==> config.mk <==
export PLATFORM = asap7
export DESIGN_NAME = dpr_arbiter
export DESIGN_NICKNAME = d
export VERILOG_FILES = /design/src/rtl/dpr_arbiter.sv
export SDC_FILE = /design/constraint.sdc
export NUM_CORES = 1
export LEC_CHECK = 0
export BUFFER_PORTS_ARGS = -buffer_cell BUFx3_ASAP7_75t_R
export CORE_UTILIZATION = 30
export CORNER = WC
export CTS_BUF_LIST = BUFx8_ASAP7_75t_R BUFx16f_ASAP7_75t_R
export CTS_CLUSTER_DIAMETER = 5
export DETAILED_ROUTE_END_ITERATION = 8
export PLACE_DENSITY = 0.49
export SKIP_CTS_REPAIR_TIMING = 1
export SLEW_MARGIN = 20
export SYNTH_ARGS = -nofsm -noshare
export SYNTH_HDL_FRONTEND = slang
export SYNTH_SLANG_ARGS = --single-unit
==> constraint.sdc <==
# times in ps, capacitances in fF
create_clock -name clk -period 1200 [get_ports clk]
set_clock_uncertainty 10 [all_clocks]
set_input_delay 60 -clock clk [delete_from_list [all_inputs] [get_ports clk]]
set_output_delay 60 -clock clk [all_outputs]
set_load 5 [all_outputs]
==> src/rtl/dpr_arbiter.sv <==
// Four-requester round-robin arbiter in front of a dual-port synchronous RAM.
// Each cycle, up to two eligible requesters are issued, one per RAM port.
// If the second pick would hit the same address as the first and either access
// is a write, the second pick is held back and retried in a later cycle.
// Read data returns two cycles after grant into a per-requester response slot.
module dpr_arbiter #(
  parameter int unsigned ADDR_SIZE = 8,
  parameter int unsigned DATA_SIZE = 8
) (
  input  logic                   clk,
  input  logic                   rst_n,

  input  logic [3:0]             req,
  input  logic [3:0]             req_we,
  input  logic [4*ADDR_SIZE-1:0] req_addr,
  input  logic [4*DATA_SIZE-1:0] req_wdata,
  output logic [3:0]             gnt,

  output logic [3:0]             rsp_valid,
  output logic [4*DATA_SIZE-1:0] rsp_data,

  output logic                   ram_en_a,
  output logic                   ram_we_a,
  output logic [ADDR_SIZE-1:0]   ram_addr_a,
  output logic [DATA_SIZE-1:0]   ram_din_a,
  input  logic [DATA_SIZE-1:0]   ram_dout_a,

  output logic                   ram_en_b,
  output logic                   ram_we_b,
  output logic [ADDR_SIZE-1:0]   ram_addr_b,
  output logic [DATA_SIZE-1:0]   ram_din_b,
  input  logic [DATA_SIZE-1:0]   ram_dout_b,

  output logic [7:0]             conflict_cnt
);

  localparam int unsigned NUM_REQ = 4;
  localparam int unsigned ID_W    = 2;
  localparam int unsigned CNT_W   = 8;

  // Per-requester views of the flattened request buses
  logic [ADDR_SIZE-1:0] addr_arr  [NUM_REQ];
  logic [DATA_SIZE-1:0] wdata_arr [NUM_REQ];

  // Response data slots, packed onto the flat output bus
  logic [DATA_SIZE-1:0] rsp_data_q [NUM_REQ];

  // Round-robin scan start
  logic [ID_W-1:0] rr_ptr;

  // Selection results for this cycle
  logic [3:0]      eligible_c;
  logic [ID_W-1:0] scan_idx_c;
  logic            sel_a_vld_c;
  logic [ID_W-1:0] sel_a_id_c;
  logic            sel_b_vld_c;
  logic [ID_W-1:0] sel_b_id_c;
  logic            conflict_c;
  logic            issue_b_c;
  logic [3:0]      gnt_nxt_c;

  // Read-tracking pipelines: stage 0 aligns with the grant cycle,
  // stage 1 with the cycle in which ram_dout is valid
  logic            rd0_vld_a;
  logic [ID_W-1:0] rd0_id_a;
  logic            rd1_vld_a;
  logic [ID_W-1:0] rd1_id_a;
  logic            rd0_vld_b;
  logic [ID_W-1:0] rd0_id_b;
  logic            rd1_vld_b;
  logic [ID_W-1:0] rd1_id_b;
  logic [3:0]      rsp_vld_nxt_c;

  // Unpack the request and response buses into per-requester slots
  for (genvar g = 0; g < NUM_REQ; g++) begin : g_slot
    assign addr_arr[g]                            = req_addr[g*ADDR_SIZE +: ADDR_SIZE];
    assign wdata_arr[g]                           = req_wdata[g*DATA_SIZE +: DATA_SIZE];
    assign rsp_data[g*DATA_SIZE +: DATA_SIZE]     = rsp_data_q[g];
  end

  // A requester that was granted last cycle is masked for one cycle
  assign eligible_c = req & ~gnt;

  // Round-robin scan from rr_ptr: the first eligible hit goes to port A,
  // the second goes to port B
  always_comb begin
    sel_a_vld_c = 1'b0;
    sel_a_id_c  = '0;
    sel_b_vld_c = 1'b0;
    sel_b_id_c  = '0;
    scan_idx_c  = '0;
    for (int k = 0; k < NUM_REQ; k++) begin
      scan_idx_c = rr_ptr + ID_W'(k);
      if (eligible_c[scan_idx_c]) begin
        if (!sel_a_vld_c) begin
          sel_a_vld_c = 1'b1;
          sel_a_id_c  = scan_idx_c;
        end else if (!sel_b_vld_c) begin
          sel_b_vld_c = 1'b1;
          sel_b_id_c  = scan_idx_c;
        end
      end
    end
  end

  // Hold back port B on a same-address pair that includes a write
  always_comb begin
    conflict_c = 1'b0;
    if (sel_a_vld_c && sel_b_vld_c &&
        (addr_arr[sel_a_id_c] == addr_arr[sel_b_id_c]) &&
        (req_we[sel_a_id_c] || req_we[sel_b_id_c])) begin
      conflict_c = 1'b1;
    end
    issue_b_c = sel_b_vld_c && !conflict_c;
  end

  // Grant vector for the next cycle
  always_comb begin
    gnt_nxt_c = '0;
    if (sel_a_vld_c) begin
      gnt_nxt_c[sel_a_id_c] = 1'b1;
    end
    if (issue_b_c) begin
      gnt_nxt_c[sel_b_id_c] = 1'b1;
    end
  end

  // Grant register and round-robin pointer
  always_ff @(posedge clk) begin
    if (!rst_n) begin
      gnt    <= '0;
      rr_ptr <= '0;
    end else begin
      gnt <= gnt_nxt_c;
      if (issue_b_c) begin
        rr_ptr <= sel_b_id_c + ID_W'(1);
      end else if (sel_a_vld_c) begin
        rr_ptr <= sel_a_id_c + ID_W'(1);
      end
    end
  end

  // RAM port A command; address and data hold when the port is idle
  always_ff @(posedge clk) begin
    if (!rst_n) begin
      ram_en_a   <= 1'b0;
      ram_we_a   <= 1'b0;
      ram_addr_a <= '0;
      ram_din_a  <= '0;
    end else begin
      ram_en_a <= sel_a_vld_c;
      ram_we_a <= sel_a_vld_c && req_we[sel_a_id_c];
      if (sel_a_vld_c) begin
        ram_addr_a <= addr_arr[sel_a_id_c];
        ram_din_a  <= wdata_arr[sel_a_id_c];
      end
    end
  end

  // RAM port B command; address and data hold when the port is idle
  always_ff @(posedge clk) begin
    if (!rst_n) begin
      ram_en_b   <= 1'b0;
      ram_we_b   <= 1'b0;
      ram_addr_b <= '0;
      ram_din_b  <= '0;
    end else begin
      ram_en_b <= issue_b_c;
      ram_we_b <= issue_b_c && req_we[sel_b_id_c];
      if (issue_b_c) begin
        ram_addr_b <= addr_arr[sel_b_id_c];
        ram_din_b  <= wdata_arr[sel_b_id_c];
      end
    end
  end

  // Saturating count of cycles with a withheld port-B grant
  always_ff @(posedge clk) begin
    if (!rst_n) begin
      conflict_cnt <= '0;
    end else if (conflict_c && (conflict_cnt != {CNT_W{1'b1}})) begin
      conflict_cnt <= conflict_cnt + CNT_W'(1);
    end
  end

  // In-flight read tracking for both ports
  always_ff @(posedge clk) begin
    if (!rst_n) begin
      rd0_vld_a <= 1'b0;
      rd0_id_a  <= '0;
      rd1_vld_a <= 1'b0;
      rd1_id_a  <= '0;
      rd0_vld_b <= 1'b0;
      rd0_id_b  <= '0;
      rd1_vld_b <= 1'b0;
      rd1_id_b  <= '0;
    end else begin
      rd0_vld_a <= sel_a_vld_c && !req_we[sel_a_id_c];
      rd0_id_a  <= sel_a_id_c;
      rd1_vld_a <= rd0_vld_a;
      rd1_id_a  <= rd0_id_a;
      rd0_vld_b <= issue_b_c && !req_we[sel_b_id_c];
      rd0_id_b  <= sel_b_id_c;
      rd1_vld_b <= rd0_vld_b;
      rd1_id_b  <= rd0_id_b;
    end
  end

  // Response valid pulses for reads whose data is on ram_dout this cycle
  always_comb begin
    rsp_vld_nxt_c = '0;
    if (rd1_vld_a) begin
      rsp_vld_nxt_c[rd1_id_a] = 1'b1;
    end
    if (rd1_vld_b) begin
      rsp_vld_nxt_c[rd1_id_b] = 1'b1;
    end
  end

  // Capture read data into the owning requester's slot
  always_ff @(posedge clk) begin
    if (!rst_n) begin
      rsp_valid <= '0;
      for (int i = 0; i < NUM_REQ; i++) begin
        rsp_data_q[i] <= '0;
      end
    end else begin
      rsp_valid <= rsp_vld_nxt_c;
      if (rd1_vld_a) begin
        rsp_data_q[rd1_id_a] <= ram_dout_a;
      end
      if (rd1_vld_b) begin
        rsp_data_q[rd1_id_b] <= ram_dout_b;
      end
    end
  end

endmodule

Yosys cells after proc, flatten, opt, wreduce, memory -nomap -nowiden
Memory sizes are Yosys's and may differ from the RTL's.
Cells that the tools add are included.
{"block": "word_totals", "memories": 1, "output_inout_bits": 84, "word_cells": 146, "mem_bits_rw": 32, "input_bits": 90, "regBits": 66}
{"block": "op_classes", "muxes": 77, "magnitude_cmp": 14, "bitwise": 6, "add_sub_neg": 6, "reduce_logical": 20, "n_eq_ne": 2}
{"memory": "rsp_data_q", "words": 4, "word_bits": 8, "read_ports": 4, "rd_clocked_by_memory_dff": 0, "write_ports": 4, "line_no": "46", "rtl": "logic [DATA_SIZE-1:0] rsp_data_q [NUM_REQ];"}
{"cell": "2-to-1 mux 8 bit", "count": 10}
{"cell": "binary-select mux 8 bit (select 2 bit)", "count": 4}
{"cell": "2-to-1 mux 2 bit", "count": 19}
{"cell": "2-to-1 mux 1 bit", "count": 30}
{"cell": "less-than comparator 2 x 3 -> 1 bit, second input constant", "count": 8}
{"cell": "2-to-1 mux 4 bit", "count": 4}
{"cell": "OR reduction 8 bit", "count": 2}
{"cell": "logical AND 1 bit", "count": 13}
{"cell": "binary-select mux 1 bit (select 2 bit)", "count": 6}
{"cell": "adder 8 x 1 -> 8 bit, second input constant", "count": 1}
{"cell": "demux 1 bit (select 2 bit)", "count": 4}
{"cell": "== test 8 bit", "count": 1}
{"cell": ">= comparator 2 x 1 -> 1 bit, second input constant", "count": 4}
{"cell": "!= test 8 bit, second input constant", "count": 1}
{"cell": "bitwise OR 4 bit", "count": 2}
{"cell": "adder 2 x 1 -> 2 bit, second input constant", "count": 3}
{"cell": ">= comparator 3 bit, second input constant", "count": 2}
{"cell": "NOT 2 -> 3 bit", "count": 2}
{"cell": "adder 2 bit, second input constant", "count": 2}
{"cell": "bitwise AND 4 bit", "count": 1}
{"cell": "NOT 4 bit", "count": 1}
{"cell": "logical NOT 1 bit", "count": 3}
{"cell": "nonzero test 2 bit", "count": 1}
{"cell": "logical OR 1 bit", "count": 1}

Longest topological paths before layout
Gate-level depths: netlist of the first run.
{"block": "depth", "word_depth": 24, "depth_mapped": 17, "depth_no_buf": 13}

Worst setup path after synthesis of the first run
OpenSTA, ideal clock, no wires.
{"block": "synth_timing", "kind": "register to register", "startpoint": "reg gnt[1]", "endpoint": "reg ram_addr_b[1]", "n_path_buf": 4, "synth_period_minus_slack_ps": 815.5, "slack_ps": 384.5, "path_stages_with_launch": 17, "t_arrival_ps": 777.2, "t_required_ps": 1161.7, "setup_ps": 28.3, "cell_sequence": "DFFHQNx1 > NAND2x2 > XNOR2x2 > AO32x1 > AOI211x1 > BUFx3 > BUFx2 > AND3x1 > AOI211x1 > AOI21x1 > XOR2x2 > OR5x1 > OA21x2 > BUFx3 > BUFx3 > NOR2x1 > OA21x2"}
{"block": "synth_via", "elab_chain_cells": 23}
{"element": "start: declaration", "line_no": "17", "rtl": "output logic [3:0] gnt,"}
{"element": "start signal: assignment", "line_no": "134", "rtl": "gnt <= gnt_nxt_c;"}
{"element": "NOT 4 bit (*)", "line_no": "82", "rtl": "assign eligible_c = req & ~gnt;"}
{"element": "bitwise AND 4 bit (*)", "line_no": "82"}
{"element": "binary-select mux 1 bit (select 2 bit)", "line_no": "94", "rtl": "if (eligible_c[scan_idx_c]) begin"}
{"element": "2-to-1 mux 1 bit (not written as such)", "line_no": "94"}
{"element": "2-to-1 mux 1 bit", "line_no": "94"}
{"element": "2-to-1 mux 2 bit or 2-to-1 mux 1 bit (tied branches)", "line_no": "95", "rtl": "if (!sel_a_vld_c) begin"}
{"element": "2-to-1 mux 2 bit or 2-to-1 mux 1 bit (tied branches)", "line_no": "94"}
{"element": "2-to-1 mux 2 bit", "line_no": "98", "rtl": "end else if (!sel_b_vld_c) begin"}
{"element": "[... 6 more ...]"}
{"element": "binary-select mux 8 bit (select 2 bit)", "line_no": "110, 171"}
{"element": "2-to-1 mux 8 bit (not written as such) (2 in a row)", "line_no": "110, 171"}
{"element": "== test 8 bit", "line_no": "110", "rtl": "(addr_arr[sel_a_id_c] == addr_arr[sel_b_id_c]) &&"}
{"element": "logical AND 1 bit", "line_no": "109", "rtl": "if (sel_a_vld_c && sel_b_vld_c &&"}
{"element": "logical AND 1 bit", "line_no": "110"}
{"element": "2-to-1 mux 1 bit", "line_no": "109"}
{"element": "logical NOT 1 bit", "line_no": "114", "rtl": "issue_b_c = sel_b_vld_c && !conflict_c;"}
{"element": "logical AND 1 bit", "line_no": "114"}
{"element": "end signal: assignment", "line_no": "171", "rtl": "ram_addr_b <= addr_arr[sel_b_id_c];"}
{"element": "end: declaration", "line_no": "30", "rtl": "output logic [ADDR_SIZE-1:0] ram_addr_b,"}
Every way passes the cells marked *; elsewhere a longest branch is shown, timed or not. The select of a mux whose other input is x is not followed.
A chain may end at the register's enable or synchronous reset.

Worst setup path in the final report of the first run
{"block": "layout_timing", "startpoint": "reg rr_ptr[0]", "endpoint": "reg ram_addr_b[2]"}
{"block": "layout_via", "elab_chain_cells": 21}
{"element": "start: declaration", "line_no": "49", "rtl": "logic [ID_W-1:0] rr_ptr;"}
{"element": "start signal: assignment", "line_no": "136", "rtl": "rr_ptr <= sel_b_id_c + ID_W'(1);"}
{"element": "start signal: assignment", "line_no": "138", "rtl": "rr_ptr <= sel_a_id_c + ID_W'(1);"}
{"element": "branches (longest 21 deep; another with adder 2 x 1 -> 2 bit)"}
Parallel ways; which one is timed is not known. The select of a mux whose other input is x is not followed.

==> results of run 1 <==
[critical path: cells and delay by family (launching register included)]
kind	cells	cell delay, ps
AO/OA/AOI/OAI	5	314
buffers and inverters	3	246
flip-flops	1	131
AND/OR/NAND/NOR	6	336
[final timing paths]
check                              start                    endpoint  slack (ps)  cells past startpoint
setup / recovery  rr_ptr[0]$_SDFFE_PN0P_  ram_addr_b[2]$_SDFFE_PN0P_         148                     14
hold / removal             ram_dout_b[7]  rsp_data_q[0][7]$_DFFE_PP_          15                      2
setup reg to reg  rr_ptr[0]$_SDFFE_PN0P_  ram_addr_b[2]$_SDFFE_PN0P_         148                     14
hold reg to reg   rd0_id_a[1]$_SDFF_PN0_      rd1_id_a[1]$_SDFF_PN0_          59                      1
[sequential cells by signal, indices dropped and copies added, names as in the netlist]
register	flops
ram_we_b	1
rd0_vld_b	1
rd0_id_b	2
conflict_cnt	8
ram_en_b	1
rd1_vld_a	1
ram_addr_b	8
rd0_vld_a	1
gnt	4
ram_addr_a	8
ram_din_a	8
rsp_valid	4
rd0_id_a	2
ram_din_b	8
rsp_data_q	32
ram_en_a	1
ram_we_a	1
rd1_vld_b	1
rd1_id_b	2
rr_ptr	2
rd1_id_a	2
[layout make-up]
cell class,instances,share of cell area (%)
tap,128,3.429
clock buffer,9,1.447
sequential,98,26.26
clock inverter,6,0.9645
timing repair buffer,185,14.86
inverter,101,4.072
multi-input combinational,524,48.98
[metal layers]
metal / wire [µm] / global-route usage [%]
M2: 1106 / 19.03
M3: 1210 / 15.75
M4: 223 / 2.675
M5: 70 / 1.600
M6: 0 / 0
M7: 0 / 0
[report_power, final]
part | leakage, nW | switching [W] | internal, W
combinational | 1140 | 0.000177 | 0.000156
sequential | 263 | 0.0000143 | 0.000117
clock | 40.1 | 0.0000287 | 0.0000227
total | 1450 | 0.000220 | 0.000296
[metrics by stage]
step | setup slack, ps | power, W | hold slack, ps | util (%) | instances
floorplan | 384.5 | 0.0004161 | 61.70 | - | 794
global route | 123.7 | 0.0005372 | 12.57 | 36.11 | 1051
CTS | 156.1 | 0.0005206 | 12.37 | 36.11 | 1051
global placement | 171.8 | 0.0004707 | 61.77 | 35.14 | 1034
detailed placement | 159.3 | 0.0004697 | 62.13 | 35.24 | 1036
finish | 148.1 | 0.0005173 | 15.36 | 36.11 | 1051
[Yosys cell counts (all sizes together)]
| master | instances |
|---|---|
| AOI21 | 9 |
| NOR3 | 1 |
| INV | 101 |
| DFFHQN | 98 |
| OR5 | 3 |
| BUF | 71 |
| MAJ | 1 |
| AO22 | 1 |
| OA22 | 1 |
| OA33 | 1 |
| AO21 | 41 |
| AND3 | 109 |
| AOI22 | 1 |
| AOI211 | 7 |
| OA21 | 40 |
| AO222 | 7 |
| AO32 | 22 |
| AO221 | 12 |
| OAI21 | 27 |
| OR2 | 38 |
| OR3 | 17 |
| NOR2 | 37 |
| AND2 | 41 |
| XNOR2 | 5 |
| OA211 | 38 |
| NAND2 | 24 |
| OR4 | 15 |
| AND4 | 20 |
| NAND3 | 3 |
| XOR2 | 2 |
| OAI22 | 1 |
[logic make-up after synthesis]
group / share of synthesized area [%]
AND/OR/NAND/NOR: 30.73
AO/OA/AOI/OAI: 25.85
buffers and inverters: 10.98
flip-flops: 31.07
XOR/XNOR: 1.220
adder cells (fa/ha/maj): 0.1427
==> results.toml, run 1 <==
[logic_synthesis]
ys_warn_count = 1
synth_largest_area_cell = "DFFHQNx1"
synthCells = 794
syn_area_um2 = 91.99
synth_nets = 884
syn_avg_cell_area_um2 = 0.1159
ys_top_cells_by_area = "DFFHQNx1, AND3x1, OA211x2"
synth_seq_cells = 98
synth_top_area_share_pct = 31.07
synth_cell_types = 39
yosysSeqAreaShare_pct = 31.07

[global_route]
grt_pass1_wl_mm = 3.867
grtUsageTotal_pct = 8.042
grt_max_degree = 53
grt_overflow_total = 0
grt_pass1_vias = 6912

[cts]
cts_tree = "done"
root_buffer = "BUFx8"
htree_levels = 3
clock_sinks = 98
cts_made_buffers = 9
clock_latency_ps = 80
clockBufferDepth = 2
clkTransAtPathRegs_ps = 29

[route]
firstDrtPassIters = 5
drt_first_iter_violations = 206
antenna_left = 0
vias = 7652
drc = 0
avgViaCountPerCell = 7.281
drt_wl_total_mm = 2.610
wl_per_cell_um = 2.483

[pwr]
p_per_area_mw_per_mm2 = 4753
max-vdd-ir-drop_mv = 1.055
leakagePower_nw = 1447

[placement]
placed_area_um2 = 106.2
io_buffers = 173
hpwl_mm = 2.000
gp_congestion = 0.5680

[layout]
fin_area_um2 = 108.8
multi_input_area_um2 = 53.30
final_common_cell = "BUFx3"
syn_to_final_growth_pct = 18.32
area.sequential_um2 = 28.58
final_cell_mix = "BUFx3, AND3x1, INVx1, DFFHQNx1, AO21x1"
drive_gt1_share_pct = 41.28
diodes = 0
fill_cells = 1536
nNetsFinal = 1009

[sta]
max-slew-margin-rel_pct = 30.26
finalHoldViolCount = 0
fin_tns_setup_ps = 0
tightest_slew_ps = 223.2
fin_crit_ps = 1052
finalSetupViolCount = 0
finalMaxSlewViolations = 0
rsz0062_at_grt = "no"
clock.fmax_ghz = 0.9507
timing.final.crit_share_pct = 87.66

[status]
status = "finished, final reports clean"

[die]
die_y_um = 19.51
fp.dieArea_um2 = 380.6
initial_core_util_pct = 30.52
ios = 174
row_count = 64
core_area_um2 = 301.4
chipWidth_um = 19.51

[worst_setup_path]
critical_path.cell_chain = "INVx1 > OA211x2 > OR4x1 > NAND2x2 > BUFx2 > AND3x1 > AOI211x1 > OA21x2 > OR4x1 > OR5x1 > OA21x2 > BUFx2 > AND2x2 > OA21x2"
critical_path_class = "reg -> reg"
path_common_cell = "OA21x2"
slowest_delay_ps = 131
cp_slowest_cell = "DFFHQNx1"
crit_path_max_fanout = 36
cp.required_ps = 1265
critPathCaptureType = "register"
cp_data_arrival_time_ps = 1117
start_kind = "register"

[min_path]
hold_class = "in -> reg"

[job]
cap_violations = 0
Power figures use the tool's default switching activity.
==> run 2: changes to the inputs <==
--- a/config.mk
+++ b/config.mk
@@ -6,12 +6,15 @@
 export NUM_CORES = 1
 export LEC_CHECK = 0
 export BUFFER_PORTS_ARGS = -buffer_cell BUFx3_ASAP7_75t_R
+export CELL_PAD_IN_SITES_DETAIL_PLACEMENT = 0
+export CELL_PAD_IN_SITES_GLOBAL_PLACEMENT = 1
+export CORE_MARGIN = 2
 export CORE_UTILIZATION = 30
 export CORNER = WC
 export CTS_BUF_LIST = BUFx8_ASAP7_75t_R BUFx16f_ASAP7_75t_R
 export CTS_CLUSTER_DIAMETER = 5
 export DETAILED_ROUTE_END_ITERATION = 8
-export PLACE_DENSITY = 0.49
+export PLACE_DENSITY = 0.61
 export SKIP_CTS_REPAIR_TIMING = 1
 export SLEW_MARGIN = 20
 export SYNTH_ARGS = -nofsm -noshare
==> results.toml, run 2 (synthesized netlist as in run 1, its figures left out) <==
[die]
ios = 174
fp.dieArea_um2 = 462.7
die_y_um = 21.51
initial_core_util_pct = 30.52
core_area_um2 = 301.4
chipWidth_um = 21.51
row_count = 64

[layout]
final_common_cell = "BUFx3"
nNetsFinal = 1012
final_cell_mix = "BUFx3, AND3x1, INVx1, DFFHQNx1, AO21x1"
largest_reg_flops = 32
regMostFlops = "rsp_data_q"
syn_to_final_growth_pct = 18.51
diodes = 0
drive_gt1_share_pct = 41.32

[min_path]
hold_class = "in -> reg"

[worst_setup_path]
critPathCaptureType = "register"
cp_slowest_cell = "DFFHQNx1"
slowest_delay_ps = 134
start_kind = "register"
cp_data_arrival_time_ps = 1141
cp.required_ps = 1251
critical_path.cell_chain = "INVx1 > OA211x2 > OR4x1 > NAND2x2 > NAND2x2 > AND2x2 > OA22x2 > XOR2x2 > OR5x1 > OA21x2 > BUFx2 > NOR2x1 > OA21x2"
crit_path_max_fanout = 34
critical_path_class = "reg -> reg"

[route]
drt_first_iter_violations = 193
antenna_left = 0
wl_per_cell_um = 2.690
drc = 0
drt_wl_total_mm = 2.838
avgViaCountPerCell = 7.363
firstDrtPassIters = 4
vias = 7768

[sta]
fin_tns_setup_ps = 0
max-slew-margin-rel_pct = 26.95
fin_crit_ps = 1090
finalSetupViolCount = 0
setup_ws_ps = 109.6
finalMaxSlewViolations = 0
timing.final.crit_share_pct = 90.87
rsz0062_at_grt = "no"
tightest_slew_ps = 233.8
finalHoldViolCount = 0
whs_ps = 14.58
clock.fmax_ghz = 0.9171

[pwr]
p_per_area_mw_per_mm2 = 4809
max-vdd-ir-drop_mv = 1.098
clkPwrFrac_pct = 10.5
sw_frac_of_total_pct = 41.89
pwr-share-comb_pct = 64.4
power.internal_w = 0.0003032
p_sw_w = 0.0002196
pwr-share-seq_pct = 25.1
leakagePower_nw = 1459

[cts]
clkTransAtPathRegs_ps = 30
clock_latency_ps = 81
cts_tree = "done"
root_buffer = "BUFx8"
clock_sinks = 98
cts_made_buffers = 9
clockBufferDepth = 2
htree_levels = 3

[job]
cap_violations = 0

[placement]
io_buffers = 173
gp_congestion = 0.5653
hpwl_mm = 2.205
pre_cts_ws_ps = 126.8

[global_route]
grt_pass1_vias = 6870
grt_max_degree = 63
grt_overflow_total = 0
grt_pass1_wl_mm = 4.093
grtUsageTotal_pct = 7.156

[status]
status = "finished, final reports clean"
[run 2: area by class of cell]
cell class                 count  area (µm²)
tap                          128       3.732
timing repair buffer         188       16.58
clock inverter                 5      0.3208
fill                        1538       192.4
multi-input combinational    524       53.30
clock buffer                  11       2.070
inverter                     101       4.432
sequential                    98       28.58
[run 2: power by group through the flow]
stage | registers (W) | logic [W] | clock network, W
floorplan | 0.000131 | 0.000285 | 0
global placement | 0.000135 | 0.000337 | 0
detailed placement | 0.000135 | 0.000337 | 0
CTS | 0.000132 | 0.000337 | 0.0000566
global route | 0.000133 | 0.000354 | 0.0000589
finish | 0.000132 | 0.000337 | 0.0000551
[run 2: final timing paths]
kind	start	to	slack, ps	depth (start not counted)
worst max-delay path	rr_ptr[0]$_SDFFE_PN0P_	ram_addr_b[1]$_SDFFE_PN0P_	110	13
worst min-delay path	ram_dout_b[7]	rsp_data_q[0][7]$_DFFE_PP_	15	2
worst max register to register	rr_ptr[0]$_SDFFE_PN0P_	ram_addr_b[1]$_SDFFE_PN0P_	110	13
worst min register to register	rd0_id_b[0]$_SDFF_PN0_	rd1_id_b[0]$_SDFF_PN0_	59	1
[run 2: worst max-delay path, delay by kind of cell, from the launching register on]
family / cells / cell delay [ps]
AO/OA/AOI/OAI: 4 / 267
XOR/XNOR: 1 / 40
buffers and inverters: 2 / 167
flip-flops: 1 / 134
AND/OR/NAND/NOR: 6 / 435
[run 2: metal layers]
layer	vias to the layer above	routed length [µm]	track usage [%]
M7	-	0	0
M6	0	0	0
M5	2	93	1.696
M4	96	359	4.098
M3	492	1257	13.47
M2	4150	1128	15.73
M1	3028	-	-
[run 2: stage by stage]
stage	instances	utilization, %	cell area [µm²]	total power [W]
final	1055	36.17	109.0	0.0005243
after global routing	1055	36.17	109.0	0.0005454
after CTS	1053	36.08	108.8	0.0005258
after detailed placement	1037	35.29	106.4	0.0004716
after global placement	1033	35.12	105.8	0.0004722
after floorplan	794	-	91.99	0.0004161
